$ cat config.mk
export PLATFORM = asap7
export DESIGN_NAME = sampler_packetizer
export DESIGN_NICKNAME = d
export VERILOG_FILES = /design/src/rtl/sampler_packetizer.sv
export SDC_FILE = /design/constraint.sdc
export NUM_CORES = 1
export LEC_CHECK = 0
export ABC_AREA = 1
export BUFFER_PORTS_ARGS = -buffer_cell BUFx2_ASAP7_75t_R
export CORE_ASPECT_RATIO = 0.8
export CORE_UTILIZATION = 56
export CORNER = BC
export DETAILED_ROUTE_END_ITERATION = 7
export HOLD_SLACK_MARGIN = 12.0
export PLACE_DENSITY_LB_ADDON = 0.05
export SETUP_SLACK_MARGIN = 40.0
export SLEW_MARGIN = 20
export SYNTH_ARGS = -nofsm -noshare
export SYNTH_HDL_FRONTEND = slang
export SYNTH_SLANG_ARGS = --single-unit
$ cat constraint.sdc
# times in ps, capacitances in fF
create_clock -name CLK -period 250 [get_ports CLK]
set_clock_uncertainty 15 [all_clocks]
set_input_delay 12.5 -clock CLK [delete_from_list [all_inputs] [get_ports CLK]]
set_output_delay 12.5 -clock CLK [all_outputs]
set_load 5 [all_outputs]
$ cat src/rtl/sampler_packetizer.sv
// Frames sampler FIFO words into packets: {MAGIC,SEQ} header, PAYLOAD_WORDS data words, XOR-checksum trailer.
// Latency: header one cycle after IDLE sees data, then one output word per cycle when unstalled.
// Backpressure: OUT_FULL stalls header, payload and trailer. IN_EMPTY stalls payload. Stalls are held indefinitely.
module sampler_packetizer #(
  parameter int          PAYLOAD_WORDS = 16,
  parameter logic [15:0] MAGIC         = 16'hA55A
) (
  input  logic        CLK,
  input  logic        RESET,
  input  logic        ENABLE,
  input  logic [31:0] IN_DATA,
  input  logic        IN_EMPTY,
  output logic        IN_RDEN,
  output logic [31:0] OUT_DATA,
  output logic        OUT_WREN,
  input  logic        OUT_FULL,
  output logic        BUSY,
  output logic [15:0] SEQ
);

  localparam logic [1:0] ST_IDLE    = 2'd0;
  localparam logic [1:0] ST_HEADER  = 2'd1;
  localparam logic [1:0] ST_PAYLOAD = 2'd2;
  localparam logic [1:0] ST_TRAILER = 2'd3;

  // Counter value of the final payload word of a packet
  localparam logic [15:0] LAST_CNT = 16'(PAYLOAD_WORDS - 1);

  logic [1:0]  state_q;
  logic [15:0] cnt_q;
  logic [31:0] csum_q;
  logic [15:0] seq_q;

  logic hdr_wr;
  logic xfer;
  logic trl_wr;

  // Write/pop strobes are purely combinational so a word moves in the same cycle it is offered
  always_comb begin
    hdr_wr   = (state_q == ST_HEADER)  && !OUT_FULL;
    xfer     = (state_q == ST_PAYLOAD) && !OUT_FULL && !IN_EMPTY;
    trl_wr   = (state_q == ST_TRAILER) && !OUT_FULL;
    IN_RDEN  = xfer;
    OUT_WREN = hdr_wr || xfer || trl_wr;
    OUT_DATA = 32'd0;
    if (hdr_wr) begin
      OUT_DATA = {MAGIC, seq_q};
    end else if (xfer) begin
      OUT_DATA = IN_DATA;
    end else if (trl_wr) begin
      OUT_DATA = csum_q;
    end
  end

  // Packet framing FSM with payload counter, running checksum and sequence number
  always_ff @(posedge CLK) begin
    if (RESET) begin
      state_q <= ST_IDLE;
      cnt_q   <= 16'd0;
      csum_q  <= 32'd0;
      seq_q   <= 16'd0;
    end else begin
      case (state_q)
        ST_IDLE: begin
          // ENABLE only gates the start of a packet, never aborts one
          if (ENABLE && !IN_EMPTY) begin
            state_q <= ST_HEADER;
          end
        end
        ST_HEADER: begin
          if (!OUT_FULL) begin
            cnt_q   <= 16'd0;
            csum_q  <= 32'd0;
            state_q <= ST_PAYLOAD;
          end
        end
        ST_PAYLOAD: begin
          if (xfer) begin
            csum_q <= csum_q ^ IN_DATA;
            cnt_q  <= cnt_q + 16'd1;
            if (cnt_q == LAST_CNT) begin
              state_q <= ST_TRAILER;
            end
          end
        end
        ST_TRAILER: begin
          if (!OUT_FULL) begin
            seq_q   <= seq_q + 16'd1;
            state_q <= ST_IDLE;
          end
        end
        default: state_q <= ST_IDLE;
      endcase
    end
  end

  assign BUSY = (state_q != ST_IDLE);
  assign SEQ  = seq_q;

endmodule
$ cat asap7_excerpts/config.mk
# Excerpt of asap7/config.mk
# A value set with ?= is a default, which the design's own settings replace.
export DONT_USE_CELLS          = *x1p*_ASAP7* *xp*_ASAP7*
export DONT_USE_CELLS          += SDF* ICG*
export MIN_ROUTING_LAYER       ?= M2
export MIN_CLK_ROUTING_LAYER   ?= M4
export MAX_ROUTING_LAYER       ?= M7
$ cat asap7_excerpts/tech.lef
# Excerpt of asap7/lef/asap7_tech_1x_201209.lef
LAYER M2
  TYPE ROUTING ;
  DIRECTION HORIZONTAL ;
  WIDTH 0.018 ;
  PITCH 0.045 0.036 ;
END M2
LAYER M3
  TYPE ROUTING ;
  DIRECTION VERTICAL ;
  PITCH 0.036 ;
  WIDTH 0.018 ;
END M3
LAYER M4
  TYPE ROUTING ;
  DIRECTION HORIZONTAL ;
  PITCH 0.048 ;
  WIDTH 0.024 ;
END M4
LAYER M5
  TYPE ROUTING ;
  DIRECTION VERTICAL ;
  PITCH 0.048 ;
  WIDTH 0.024 ;
END M5
LAYER M6
  TYPE ROUTING ;
  DIRECTION HORIZONTAL ;
  PITCH 0.064 ;
  WIDTH 0.032 ;
END M6
LAYER M7
  TYPE ROUTING ;
  DIRECTION VERTICAL ;
  PITCH 0.064 ;
  WIDTH 0.032 ;
  TYPE ROUTING ;
  DIRECTION VERTICAL ;
END M7
# Excerpt of asap7/lef/asap7sc7p5t_28_R_1x_220121a.lef
SITE asap7sc7p5t
  CLASS CORE ;
  SIZE 0.054 BY 0.270 ;
END asap7sc7p5t
$ cat asap7_excerpts/setRC.tcl
# Excerpt of asap7/setRC.tcl
# kohm/um and fF/um, for estimates until the routed wires are extracted.
set_layer_rc -layer M2 -resistance 4.62311E-02 -capacitance 1.84542E-01
set_layer_rc -layer M3 -resistance 3.63251E-02 -capacitance 1.53955E-01
set_layer_rc -layer M4 -resistance 2.03083E-02 -capacitance 1.89434E-01
set_layer_rc -layer M5 -resistance 1.93005E-02 -capacitance 1.71593E-01
set_layer_rc -layer M6 -resistance 1.18619E-02 -capacitance 1.76146E-01
set_layer_rc -layer M7 -resistance 1.25311E-02 -capacitance 1.47030E-01
set_wire_rc -signal -resistance 3.23151E-02 -capacitance 1.73323E-01
set_wire_rc -clock -resistance 5.13971E-02 -capacitance 1.44549E-01
$ cat asap7_excerpts/cells.lib
/* An excerpt, not the whole library; the values are those that the flow read. It holds, for a
   selection of cell families, the type with the most total area after synthesis of run 1. It also
   covers part of the worst setup path after layout of run 1. Delay tables are given for some arcs
   of that path, cut to the rows and columns near its slews and loads. Where several tables fit an
   arc's edges, the slowest sets its delay; tables that set no delay on this path are left out.
   Further tables are examples, with their first few index points only. All files have the units and
   conditions of the first. Everything else is left out. */
/* asap7/lib/NLDM/asap7sc7p5t_AO_RVT_FF_nldm_211120.lib.gz */
library (asap7sc7p5t_AO_RVT_FF_nldm_211120) {
  delay_model : table_lookup;
  capacitive_load_unit (1,ff);
  leakage_power_unit : "1pW";
  time_unit : "1ps";
  voltage_unit : "1V";
  input_threshold_pct_fall : 50;
  input_threshold_pct_rise : 50;
  nom_temperature : 0;
  nom_voltage : 0.77;
  output_threshold_pct_fall : 50;
  output_threshold_pct_rise : 50;
  slew_lower_threshold_pct_fall : 10;
  slew_lower_threshold_pct_rise : 10;
  slew_upper_threshold_pct_fall : 90;
  slew_upper_threshold_pct_rise : 90;
  operating_conditions (PVT_0P77V_0C) {
    process : 1;
    temperature : 0;
    voltage : 0.77;
  }
  lu_table_template (delay_template_7x7_x1) {
    variable_1 : input_net_transition;
    variable_2 : total_output_net_capacitance;
  }
  cell (AO21x1_ASAP7_75t_R) {
    area : 0.08748;
    leakage_power () {
      value : 82.0151;
    }
    pin (Y) {
      direction : output;
      function : "(A1 * A2) + (B)";
    }
    pin (A1) {
      direction : input;
      capacitance : 0.620008;
    }
    pin (A2) {
      direction : input;
      capacitance : 0.634173;
    }
    pin (B) {
      direction : input;
      capacitance : 0.634463;
    }
  }
  cell (AO221x1_ASAP7_75t_R) {
    area : 0.1458;
    pin (Y) {
      direction : output;
      function : "(A1 * A2) + (B1 * B2) + (C)";
      timing () {
        related_pin : "B2";
        timing_sense : positive_unate;
        timing_type : combinational;
        when : "(A1 * !A2 * B1 * !C)";
        cell_fall (delay_template_7x7_x1) {
          index_1 ("5, 10, 20");
          index_2 ("0.72, 1.44");
          values ( \
            "19.5926, 22.1633", \
            "20.8026, 23.3764", \
            "23.7469, 26.3068" \
          );
        }
      }
    }
    pin (A1) {
      direction : input;
      capacitance : 0.524398;
    }
    pin (A2) {
      direction : input;
      capacitance : 0.490212;
    }
    pin (B1) {
      direction : input;
      capacitance : 0.570435;
    }
    pin (B2) {
      direction : input;
      capacitance : 0.537586;
    }
    pin (C) {
      direction : input;
      capacitance : 0.534412;
    }
  }
}
/* asap7/lib/NLDM/asap7sc7p5t_INVBUF_RVT_FF_nldm_220122.lib.gz */
library (asap7sc7p5t_INVBUF_RVT_FF_nldm_211120) {
  lu_table_template (delay_template_7x7_x1) {
    variable_1 : input_net_transition;
    variable_2 : total_output_net_capacitance;
  }
  cell (BUFx6f_ASAP7_75t_R) {
    area : 0.1458;
    pin (Y) {
      direction : output;
      function : "A";
      timing () {
        related_pin : "A";
        timing_sense : positive_unate;
        timing_type : combinational;
        cell_rise (delay_template_7x7_x1) {
          index_1 ("20, 40, 80");
          index_2 ("2.88, 5.76");
          values ( \
            "15.2904, 17.0001", \
            "18.7636, 20.5212", \
            "23.2679, 25.1298" \
          );
        }
      }
    }
    pin (A) {
      direction : input;
      capacitance : 1.33316;
    }
  }
  cell (INVx2_ASAP7_75t_R) {
    area : 0.05832;
    pin (Y) {
      direction : output;
      function : "!A";
      timing () {
        related_pin : "A";
        timing_sense : negative_unate;
        timing_type : combinational;
        cell_fall (delay_template_7x7_x1) {
          index_1 ("20, 40");
          index_2 ("1.44, 2.88");
          values ( \
            "7.02784, 9.84565", \
            "8.81972, 12.6278" \
          );
        }
      }
    }
    pin (A) {
      direction : input;
      capacitance : 1.32045;
    }
  }
}
/* asap7/lib/NLDM/asap7sc7p5t_SIMPLE_RVT_FF_nldm_211120.lib.gz */
library (asap7sc7p5t_SIMPLE_RVT_FF_nldm_250407) {
  lu_table_template (delay_template_7x7) {
    variable_1 : input_net_transition;
    variable_2 : total_output_net_capacitance;
  }
  cell (AND3x1_ASAP7_75t_R) {
    area : 0.08748;
    cell_leakage_power : 64.4823;
    leakage_power () {
      value : 64.4823;
    }
    pin (Y) {
      direction : output;
      function : "(A * B * C)";
    }
    pin (A) {
      direction : input;
      capacitance : 0.653322;
    }
    pin (B) {
      direction : input;
      capacitance : 0.612447;
    }
    pin (C) {
      direction : input;
      capacitance : 0.645417;
    }
  }
  cell (NAND2x2_ASAP7_75t_R) {
    area : 0.1458;
    pin (Y) {
      direction : output;
      function : "(!A) + (!B)";
      timing () {
        related_pin : "B";
        timing_sense : negative_unate;
        timing_type : combinational;
        cell_rise (delay_template_7x7) {
          index_1 ("10, 20, 40");
          index_2 ("2.88, 5.76, 11.52");
          values ( \
            "10.0419, 14.0515, 21.8378", \
            "12.9648, 17.418, 25.23", \
            "17.103, 22.9483, 32.1045" \
          );
        }
      }
    }
    pin (A) {
      direction : input;
      capacitance : 2.09909;
    }
    pin (B) {
      direction : input;
      capacitance : 2.22176;
    }
  }
  cell (NAND3x1_ASAP7_75t_R) {
    area : 0.16038;
    cell_leakage_power : 109.163;
    leakage_power () {
      value : 109.163;
    }
    pin (Y) {
      direction : output;
      function : "(!A) + (!B) + (!C)";
    }
    pin (A) {
      direction : input;
      capacitance : 1.42068;
    }
    pin (B) {
      direction : input;
      capacitance : 1.38196;
    }
    pin (C) {
      direction : input;
      capacitance : 1.33341;
    }
  }
  cell (NOR2x1_ASAP7_75t_R) {
    area : 0.08748;
    cell_leakage_power : 45.8729;
    leakage_power () {
      value : 45.8729;
    }
    pin (Y) {
      direction : output;
      function : "(!A * !B)";
    }
    pin (A) {
      direction : input;
      capacitance : 1.08944;
    }
    pin (B) {
      direction : input;
      capacitance : 1.10419;
    }
  }
  cell (NOR2x2_ASAP7_75t_R) {
    area : 0.1458;
    pin (Y) {
      direction : output;
      function : "(!A * !B)";
      timing () {
        related_pin : "A";
        timing_sense : negative_unate;
        timing_type : combinational;
        cell_fall (delay_template_7x7) {
          index_1 ("10, 20");
          index_2 ("2.88, 5.76");
          values ( \
            "10.2645, 13.7471", \
            "13.02, 16.8879" \
          );
        }
      }
    }
    pin (A) {
      direction : input;
      capacitance : 2.10831;
    }
    pin (B) {
      direction : input;
      capacitance : 2.22658;
    }
  }
}
/* asap7/lib/NLDM/asap7sc7p5t_SEQ_RVT_FF_nldm_220123.lib */
library (asap7sc7p5t_SEQ_RVT_FF_nldm_220123) {
  lu_table_template (delay_template_7x7) {
    variable_1 : input_net_transition;
    variable_2 : total_output_net_capacitance;
  }
  power_lut_template (passive_power_template_7x1) {
    variable_1 : input_transition_time;
  }
  cell (DFFHQNx1_ASAP7_75t_R) {
    area : 0.2916;
    leakage_power () {
      value : 150.698;
    }
    pin (QN) {
      direction : output;
      function : "IQN";
    }
    pin (CLK) {
      direction : input;
      capacitance : 0.52201;
      internal_power () {
        when : "(!D * !QN)";
        fall_power (passive_power_template_7x1) {
          index_1 ("5, 10, 20");
          values ( \
            "0.729938, 0.724046, 0.718802" \
          );
        }
      }
    }
    pin (D) {
      direction : input;
      capacitance : 0.62135;
    }
    ff (IQN,IQNN) {
      clocked_on : "CLK";
      next_state : "!D";
    }
  }
  cell (DFFHQNx2_ASAP7_75t_R) {
    area : 0.30618;
    pin (QN) {
      direction : output;
      function : "IQN";
      timing () {
        related_pin : "CLK";
        timing_sense : non_unate;
        timing_type : rising_edge;
        cell_rise (delay_template_7x7) {
          index_1 ("10, 20");
          index_2 ("2.88, 5.76, 11.52");
          values ( \
            "44.7913, 50.9558, 60.8703", \
            "47.3786, 53.5183, 63.422" \
          );
        }
      }
    }
    pin (CLK) {
      direction : input;
      capacitance : 0.521959;
    }
    pin (D) {
      direction : input;
      capacitance : 0.621553;
    }
    ff (IQN,IQNN) {
      clocked_on : "CLK";
      next_state : "!D";
    }
  }
}
### The excerpt's cells in the synthesized netlist of run 1

Cells by type:

| library cell | number | total area (µm²) |
|---|---|---|
| DFFHQNx1 | 66 | 19.246 |
| NAND3x1 | 40 | 6.415 |
| AND3x1 | 47 | 4.112 |
| NOR2x1 | 44 | 3.849 |
| AO21x1 | 41 | 3.587 |
| AO221x1 | 24 | 3.499 |
| NOR2x2 | 3 | 0.437 |
| NAND2x2 | 2 | 0.292 |
| BUFx6f | 1 | 0.146 |
| INVx2 | 1 | 0.058 |
| other types (17) | 181 | 14.259 |
| all cells | 450 | 55.900 |

### Worst setup path after layout of run 1, arc by arc

With extracted wires. A load is pins plus wire; the timer also models wire resistance, so a delay can differ from the table's value at that load.

| launch | value |
|---|---|
| kind | reg2out |
| clock arrival at the launching flip-flop | 45.9 ps |

Arc by arc:

| library cell | timing arc | transitions | wire delay to the input (ps) | input slew (ps) | load capacitance (fF) | arc delay (ps) | arrival at the output (ps) |
|---|---|---|---|---|---|---|---|
| DFFHQNx2 | CLK to QN | rise to rise | 0.0 | 16.6 | 3.11 | 46.9 | 92.8 |
| BUFx6f | A to Y | rise to rise | 0.2 | 20.9 | 5.70 | 16.8 | 109.8 |
| NOR2x2 | A to Y | rise to fall | 0.8 | 10.0 | 3.06 | 10.4 | 121.0 |
| NAND2x2 | B to Y | fall to rise | 0.3 | 12.5 | 4.73 | 13.2 | 134.5 |
| INVx2 | A to Y | rise to fall | 0.5 | 23.5 | 2.87 | 10.2 | 145.2 |
| BUFx6f | A to Y | fall to fall | 0.2 | 12.8 | 10.81 | 17.0 | 162.4 |
| AO221x1 | B2 to Y | fall to fall | 2.8 | 16.5 | 1.30 | 24.7 | 189.9 |
| BUFx3 | A to Y | fall to fall | 0.2 | 11.7 | 5.27 | 17.9 | 208.0 |

| at the end point | value |
|---|---|
| arrival | 208.5 ps |
| data required time | 222.5 ps |
| setup slack | 14.0 ps |

==> impl_metrics.yaml, run 1 <==
run_status:
  outcome: "complete, no violations"
power_and_ir_drop:
  comb_power_share_pct: 22.9
  pwr-share-seq_pct: 44.6
  intPower_uw: 683
  power_per_cell_area_mw_per_mm2: 11400
  p_leak_uw: 0.0554
  peakVddDrop_mv: 7.14
  p_sw_share_pct: 27.0
  power.switching_uw: 252
  proportion_of_power_drawn_by_the_clock_network_pct: 32.6
synthesis:
  yosysWarnings: 1
  synth.yosys.seq_area_share_pct: 34.4
  synthesis.area_per_instance_sq_um: 0.124
  netlist_area_sq_um: 55.9
  synthCells: 450
  yosysUniqueCellTypes: 27
  net_count_synth: 487
  ys_ff_latch: 66
routing:
  post_route_ant_nets: 0
  drt-total-wl_mm: 1.52
  routed-wl-m4_microns: 186
  route.detailed.drc: 0
  routedLengthm2_microns: 551
  m3WireLength_microns: 730
  first_pass_iters: 4
  num_vias: 5335
  drt_iter0_markers: 136
  wire_per_inst_microns: 1.96
  routed_via_density: 6.88
floorplan:
  die_area_sq_um: 144
  floorplan.die.height_microns: 10.9
  start_util_pct: 58.2
  floorplan.die.width_microns: 13.2
  top_level_ports: 88
  core_area_sq_um: 96.1
  row_count: 32
clock_network:
  tritoncts_clock_tree: "done"
  master_cell_of_the_clock_root_buffer: "BUFx4"
  clock_latency_ps: 46
  clk_pin_slew_ps: 17
  clock_tree_buffer_depth: 2
  cts_made_buffers: 9
  clock-sinks: 66
  cts-htree-levels: 3
finish:
  final_layout_size_suffix_gt1_share_pct: 46.4
  area_growth_syn_to_layout_pct: 46.1
  num-fill-cells: 398
  antenna-diode-count: 0
  nets: 744
place:
  dpl_ws_ps: 21.4
  port_buffers: 87
  routabilityCongestion: 0.540
  place.detailed.hpwl_microns: 859
sta:
  time_the_final_worst_path_needs_with_i_o_delays_and_setup_ps: 236
  max_slew_margin_pct: 80.4
  report.final.setup_viol: 0
  hold_viol: 0
  worst_setup_margin_ps: 14.0
  worst_pin_slew_ps: 62.6
  final_min_period_over_clock_period_pct: 94.4
  rsz0062_at_grt: "yes"
  slew_viol_final: 0
  fmaxAchievable_mhz: 4240
  tns_ps: 0
worst_setup_path:
  setup.worst_path.start_class: "register"
  cp_data_required_time_ps: 223
  setup.worst_path.start: "state_q[1]$_SDFFE_PP0P_"
  setup.worst_path.end_class: "output port"
  path_max_fanout: 13
  startpoint_of_the_most_critical_register_to_register_path: "state_q[0]$_SDFFE_PP0P_"
  critical_path_class: "register to output port"
  critPathArrivalTime_ps: 209
min_path:
  worst_min_delay_path_startpoint: "IN_DATA[12]"
  hp-class: "primary input to register"
run:
  maxCapViolCount: 0
grt:
  grt.overflow.total: 0
  wire_length_of_the_first_global_routing_pass_mm: 2.23
  number_of_global_route_vias_before_repair: 4736
  grt_start_max_net_pins: 27
  grt_util_all_layers_pct: 11.9
## kinds of logic (layout without fill, tap and decap cells)
group | count (synthesis) | after routing | share of synthesized area [%]
flip-flops | 66 | 66 | 34.4
buffers and inverters | 95 | 356 | 9.13
AND/OR/NAND/NOR | 186 | 186 | 35.6
AO/OA/AOI/OAI | 103 | 103 | 20.8
## placed cells by master (no fill, tap or decap), types with 2 or more instances in the layout
| cell | count |
|---|---|
| DFFHQNx2 | 2 |
| OR4x1 | 2 |
| BUFx2 | 197 |
| OA211x2 | 7 |
| OA21x2 | 5 |
| BUFx4f | 3 |
| NAND3x1 | 38 |
| NAND2x1 | 25 |
| NOR2x1 | 41 |
| INVx1 | 66 |
| NAND2x2 | 6 |
| AOI211x1 | 2 |
| DFFHQNx1 | 64 |
| AOI21x1 | 6 |
| BUFx6f | 15 |
| AND3x1 | 47 |
| AND2x4 | 2 |
| BUFx12 | 2 |
| AO221x1 | 24 |
| AO21x1 | 41 |
| BUFx4 | 9 |
| NAND3x2 | 2 |
| BUFx12f | 9 |
| AND2x2 | 9 |
| BUFx3 | 46 |
| NOR2x2 | 6 |
| AO32x1 | 8 |
| AND4x1 | 2 |
| INVx2 | 5 |
| NOR3x1 | 5 |
| OAI21x1 | 9 |
| INVx4 | 2 |
## area by class of cell
cell class / instances / area, sq um / share of cell area [%]
Clock inverter: 1 / 0.0729 / 0.0893
Multi-Input combinational cell: 289 / 32.3 / 39.6
Tap cell: 64 / 1.87 / 2.28
Clock buffer: 14 / 1.65 / 2.02
Sequential cell: 66 / 19.3 / 23.6
Inverter: 74 / 3.46 / 4.23
Timing Repair Buffer: 267 / 23.0 / 28.2
## stage by stage
stage | utilization (%) | total power [uW] | hold WS, ps | cell area (sq um) | std cells
2_1_floorplan | - | 521 | 5.30 | 55.9 | 450
3_3_place_gp | 66.0 | 554 | 19.6 | 63.4 | 591
3_5_place_dp | 66.0 | 555 | 19.3 | 63.4 | 591
4_1_cts | 80.7 | 904 | -4.62 | 77.6 | 743
5_1_grt | 85.0 | 952 | 12.1 | 81.7 | 775
6_report | 85.0 | 935 | 12.9 | 81.7 | 775
## Yosys cell counts (all sizes together)
library cell   n  area, sq um
AND3          47         4.11
AOI211         2        0.350
OR4            2        0.204
DFFHQN        66         19.2
OA211          7        0.816
OA21           5        0.510
AO221         24         3.50
AOI221         1        0.204
OAI21          9         1.05
AO32           8        0.933
NOR2          47         4.29
AND2          11        0.962
OR2            1       0.0875
NOR3           5        0.802
AO21          41         3.59
AOI21          6        0.700
NAND3         40         6.42
BUF           21         1.85
AND4           2        0.204
NAND2         31         2.83
INV           74         3.25
## worst max-delay path, cell delays in order (launching register included)
cell,delay [ps]
DFFHQNx2,47
BUFx6f,17
NOR2x2,10
NAND2x2,13
INVx2,10
BUFx6f,17
AO221x1,25
BUFx3,18
## flip-flops by register name (all words and copies together), names as in the netlist
name,cells
csum_q,32
SEQ,16
cnt_q,16
state_q,2
## worst paths after layout
| kind | slack, ps | cells past startpoint | endpoint |
|---|---|---|---|
| setup / recovery | 14 | 7 | OUT_DATA[20] |
| hold / removal | 13 | 6 | csum_q[12]$_SDFFE_PP0P_ |
| setup reg to reg | 34 | 7 | csum_q[7]$_SDFFE_PP0P_ |
| hold reg to reg | 28 | 1 | cnt_q[1]$_SDFFE_PP0P_ |
## power groups by stage
stage	Sequential [uW]	Clock [uW]	Combinational, uW
after floorplan	431	0	89.7
after global placement	431	0	123
after detailed placement	431	0	124
after CTS	417	304	183
after global routing	417	315	220
final	417	304	214
## routing by layer
| metal | global-route usage [%] | up-vias | part of all wire, % |
|---|---|---|---|
| M5 | 3.16 | 0 | 3.5 |
| M7 | 0 | - | 0 |
| M6 | 0 | 0 | 0 |
| M1 | - | 2047 | - |
| M2 | 27.7 | 2804 | 36 |
| M3 | 23.0 | 427 | 48 |
| M4 | 4.14 | 57 | 12 |
## repair_timing
item                                   CTS  global route
gates cloned                             4             7
pin swaps                               10            11
setup endpoints to repair               82            80
hold buffers                           125            17
gates resized for setup                 72            42
setup buffers                            8             8
endpoints found under the hold margin   48            13
(Power assumes the default switching activity.)
==> inputs of run 2 (changes only) <==
--- a/config.mk
+++ b/config.mk
@@ -6,11 +6,11 @@
 export NUM_CORES = 1
 export LEC_CHECK = 0
 export ABC_AREA = 1
-export BUFFER_PORTS_ARGS = -buffer_cell BUFx2_ASAP7_75t_R
 export CORE_ASPECT_RATIO = 0.8
-export CORE_UTILIZATION = 56
+export CORE_UTILIZATION = 63
 export CORNER = BC
 export DETAILED_ROUTE_END_ITERATION = 7
+export DONT_BUFFER_PORTS = 1
 export HOLD_SLACK_MARGIN = 12.0
 export PLACE_DENSITY_LB_ADDON = 0.05
 export SETUP_SLACK_MARGIN = 40.0
==> run 2 against run 1 <==
Effect of this change: sequential cell count stayed put; first-iteration DRC count increased by 13%; non-clock buffer count fell by 35; largest power group unchanged; hold slack improved by 0.57 ps; die area is 9.3% lower; clock power rose by 23%; global-route usage grew 2.0 points; final area increased by 1.6%; sequential power hardly changed.
==> impl_metrics.yaml, run 2 (synthesis gave the netlist of run 1 again) <==
place:
  routabilityCongestion: 0.545
  port_buffers: 0
  place.detailed.hpwl_microns: 823
clock_network:
  master_cell_of_the_clock_root_buffer: "BUFx2"
  clock_latency_ps: 49
  cts_made_buffers: 9
  tritoncts_clock_tree: "done"
  clock_tree_buffer_depth: 2
  cts-htree-levels: 3
  clock-sinks: 66
  clk_pin_slew_ps: 31
worst_setup_path:
  r2r_depth: 11
  critical_path_class: "register to output port"
  setup.worst_path.end_class: "output port"
  setup.worst_path.start_class: "register"
  cp_data_required_time_ps: 223
  path_max_fanout: 8
  critPathArrivalTime_ps: 212
routing:
  wire_per_inst_microns: 2.98
  post_route_ant_nets: 0
  first_pass_iters: 4
  drt-total-wl_mm: 2.20
  drt_iter0_markers: 153
  route.detailed.drc: 0
  routed_via_density: 8.18
  num_vias: 6029
grt:
  grt_util_all_layers_pct: 13.9
  grt_start_max_net_pins: 19
  grt.overflow.total: 0
  wire_length_of_the_first_global_routing_pass_mm: 2.30
  number_of_global_route_vias_before_repair: 4564
floorplan:
  floorplan.die.height_microns: 10.4
  row_count: 30
  core_area_sq_um: 84.9
  floorplan.die.width_microns: 12.5
  top_level_ports: 88
  start_util_pct: 65.9
  die_area_sq_um: 131
finish:
  most-common-layout-cells: "BUFx2, INVx1, DFFHQNx1"
  area_growth_syn_to_layout_pct: 48.5
  antenna-diode-count: 0
  largest_register_ffs: 32
  nets: 709
  top_register: "csum_q"
  final_common_cell: "BUFx2"
  final_layout_size_suffix_gt1_share_pct: 51.6
min_path:
  hp-class: "primary input to register"
  timing.hold.worst_path_depth: 7
power_and_ir_drop:
  power_per_cell_area_mw_per_mm2: 12400
  p_leak_uw: 0.0564
  peakVddDrop_mv: 6.29
sta:
  final_min_period_over_clock_period_pct: 95.9
  report.final.setup_viol: 0
  max_slew_margin_pct: 75.4
  timing.hold.ws_ps: 13.5
  worst_pin_slew_ps: 78.6
  tns_ps: 0
  time_the_final_worst_path_needs_with_i_o_delays_and_setup_ps: 240
  hold_viol: 0
  fmaxAchievable_mhz: 4170
  slew_viol_final: 0
  rsz0062_at_grt: "yes"
run:
  maxCapViolCount: 0
run_status:
  outcome: "complete, no violations"
-- run 2: final timing paths --
check                           slack (ps)               startpoint                 endpoint
worst min register to register          31      SEQ[1]$_SDFFE_PP0P_      SEQ[1]$_SDFFE_PP0P_
worst max-delay path                    10  state_q[0]$_SDFFE_PP0P_             OUT_DATA[15]
worst min-delay path                    13              IN_DATA[11]  csum_q[11]$_SDFFE_PP0P_
worst max register to register          15  state_q[0]$_SDFFE_PP0P_   cnt_q[13]$_SDFFE_PP0P_
-- run 2: critical path, cell delays in order (launching register included) --
cell	delay, ps
DFFHQNx2	50
BUFx6f	16
NOR2x2	11
NAND2x2	17
BUFx6f	19
NOR2x1	10
AO221x2	36
-- run 2: cell type report --
cell class              instances  area (sq um)
clock buffers                  13          1.88
clock inverters                 3         0.262
fillers                        80          1.84
inverters                      74          3.44
multi-input cells             289          35.5
flip-flops and latches         66          19.3
well taps                      60          1.75
repair buffers                232          20.9
-- run 2: where the power goes --
part	internal, uW	switching (uW)
combinational	116	120
sequential	411	4.67
clock	200	174
total	727	298
-- run 2: stage by stage --
| stage | area, sq um | std cells | worst slack (ps) | total power (uW) | utilization [%] |
|---|---|---|---|---|---|
| 5_1_grt | 83.0 | 737 | 5.60 | 1030 | 97.8 |
| 3_5_place_dp | 56.9 | 497 | 19.4 | 526 | 67.1 |
| 4_1_cts | 73.7 | 654 | 17.7 | 953 | 86.8 |
| 2_1_floorplan | 55.9 | 450 | 41.5 | 521 | - |
| 3_3_place_gp | 56.9 | 497 | 22.5 | 525 | 67.1 |
| 6_report | 83.0 | 737 | 10.2 | 1030 | 97.8 |
-- run 2: timing repair --
action / CTS / global route
cloned: 11 / 1
endpoints found under the hold margin: 53 / 33
endpoints found under the setup margin: 84 / 86
hold buffers: 110 / 75
pin swaps: 39 / 16
resized for setup: 89 / 39
setup buffers: 20 / 7
-- run 2: layer usage --
| layer | wire length, microns | part of all wire, % | global-route usage (%) |
|---|---|---|---|
| M7 | 0 | 0 | 0 |
| M2 | 570 | 26 | 31.0 |
| M4 | 419 | 19 | 5.11 |
| M3 | 1040 | 47 | 27.7 |
| M5 | 163 | 7.4 | 3.95 |
| M6 | 0 | 0 | 0 |
==> inputs of run 3 (changes only) <==
--- a/config.mk
+++ b/config.mk
@@ -13,7 +13,8 @@
 export DONT_BUFFER_PORTS = 1
 export HOLD_SLACK_MARGIN = 12.0
 export PLACE_DENSITY_LB_ADDON = 0.05
-export SETUP_SLACK_MARGIN = 40.0
+export RECOVER_POWER = 25
+export SETUP_SLACK_MARGIN = 50.0
 export SLEW_MARGIN = 20
 export SYNTH_ARGS = -nofsm -noshare
 export SYNTH_HDL_FRONTEND = slang
==> constraint.sdc (replaced) <==
# times in ps, capacitances in fF
create_clock -name CLK -period 230 [get_ports CLK]
set_clock_uncertainty 15 [all_clocks]
set_input_delay 11.5 -clock CLK [delete_from_list [all_inputs] [get_ports CLK]]
set_output_delay 11.5 -clock CLK [all_outputs]
set_load 5 [all_outputs]
==> run 3 against run 2 <==
Effect of this change: clock power decreased by 17%; sequential power grew 8.9%; the flow now finishes with violations (negative setup slack); final area increased by 0.12%; first-iteration DRC count grew 41%; non-clock buffer count fell by 7.
==> impl_metrics.yaml, run 3 (synthesis gave the netlist of run 1 again) <==
sta:
  slew_viol_final: 0
  report.final.setup_viol: 41
  max_slew_margin_pct: 81.4
  timing.hold.ws_ps: 14.6
  hold_viol: 0
  final_min_period_over_clock_period_pct: 105
  time_the_final_worst_path_needs_with_i_o_delays_and_setup_ps: 241
  worst_pin_slew_ps: 59.4
  fmaxAchievable_mhz: 4150
  rsz0062_at_grt: "yes"
  worst_setup_margin_ps: -11.0
grt:
  grt_start_max_net_pins: 32
  grt.overflow.total: 0
  grt_util_all_layers_pct: 15.3
  number_of_global_route_vias_before_repair: 4626
  wire_length_of_the_first_global_routing_pass_mm: 2.50
floorplan:
  die_area_sq_um: 131
  row_count: 30
  top_level_ports: 88
  floorplan.die.height_microns: 10.4
  start_util_pct: 65.9
  core_area_sq_um: 84.9
  floorplan.die.width_microns: 12.5
clock_network:
  cts_made_buffers: 9
  clk_pin_slew_ps: 28
  master_cell_of_the_clock_root_buffer: "BUFx2"
  clock_tree_buffer_depth: 2
  tritoncts_clock_tree: "done"
  clock-sinks: 66
  cts-htree-levels: 3
  clock_latency_ps: 49
place:
  port_buffers: 0
  routabilityCongestion: 0.574
  post_dp_cell_area_sq_um: 58.3
  dpl_ws_ps: 7.57
  place.detailed.hpwl_microns: 839
worst_setup_path:
  critical_path_class: "register to output port"
  setup.worst_path.end_class: "output port"
  path_max_fanout: 17
  cp_data_required_time_ps: 204
  setup.worst_path.start_class: "register"
  critPathArrivalTime_ps: 214
routing:
  drt_iter0_markers: 216
  num_vias: 6142
  routed-wl-m4_microns: 431
  post_route_ant_nets: 0
  routed_via_density: 8.43
  route.detailed.drc: 0
  routedLengthm2_microns: 613
  wire_per_inst_microns: 3.15
  first_pass_iters: 4
  drt-total-wl_mm: 2.30
  m3WireLength_mm: 1.10
power_and_ir_drop:
  peakVddDrop_mv: 6.10
  fin_total_pwr_uw: 1020
  power_per_cell_area_mw_per_mm2: 12300
  p_leak_uw: 0.0562
finish:
  num-fill-cells: 91
  top_register: "csum_q"
  nets: 702
  final_layout_size_suffix_gt1_share_pct: 52.9
  area_growth_syn_to_layout_pct: 48.7
  final_common_cell: "BUFx2"
  final_core_util_pct: 98.0
  antenna-diode-count: 0
  layout.cell_area.non_filler_sq_um: 83.1
  largest_register_ffs: 32
  most-common-layout-cells: "BUFx2, INVx1, DFFHQNx1"
run_status:
  outcome: "complete, but fails checks"
  violations: "negative setup slack"
min_path:
  hp-class: "primary input to register"
run:
  maxCapViolCount: 0
## run 3: changes by cell type in the layout (fill, tap and decap cells not counted), sizes merged
cell  delta
BUF      -8
## run 3: per-layer routing
| layer | vias to the layer above | GRT usage (%) | part of all wire [%] |
|---|---|---|---|
| M1 | 1941 | - | - |
| M6 | 2 | 0 | 0 |
| M3 | 962 | 30.7 | 48 |
| M4 | 171 | 5.51 | 19 |
| M2 | 3064 | 33.8 | 27 |
| M5 | 2 | 4.62 | 6.3 |
| M7 | - | 0 | 0.13 |
## run 3: what timing repair did
item,in CTS,in global routing
hold buffers,109,77
endpoints found under the setup margin,98,98
pin swaps,69,48
resized for setup,96,25
endpoints found under the hold margin,66,32
cloned,10,1
setup buffers,12,3
## run 3: worst paths after layout
path | to | cells past startpoint | startpoint | slack (ps)
max | OUT_DATA[17] | 5 | state_q[0]$_SDFFE_PP0P_ | -11
min reg2reg | cnt_q[1]$_SDFFE_PP0P_ | 1 | cnt_q[1]$_SDFFE_PP0P_ | 32
min | state_q[0]$_SDFFE_PP0P_ | 7 | ENABLE | 15
max reg2reg | SEQ[15]$_SDFFE_PP0P_ | 10 | state_q[0]$_SDFFE_PP0P_ | -5
## run 3: critical path, cell delays in order, from the launching register on
cell	delay, ps
DFFHQNx2	55
NOR2x2	16
NAND2x2	15
BUFx12f	20
INVx2	16
AO221x2	37
## run 3: final cells by class
class	instances	area, sq um	share of cell area, %
well taps	60	1.75	2.10
inverters	74	3.43	4.12
multi-input cells	289	36.7	44.2
flip-flops and latches	66	19.3	23.2
repair buffers	225	20.4	24.6
clock buffers	12	1.24	1.49
clock inverters	3	0.248	0.298
## run 3: stage by stage
step,TNS [ps],cells
final,-268,729
after global routing,-420,729
after CTS,-39.0,648
after detailed placement,0,502
after global placement,0,502
after floorplan,0,450
## run 3: power breakdown
part | internal [uW] | switching (uW) | leakage (uW) | total (uW)
clock network | 130 | 181 | 0.00111 | 311
registers | 447 | 6.25 | 0.0110 | 453
logic | 123 | 135 | 0.0441 | 258
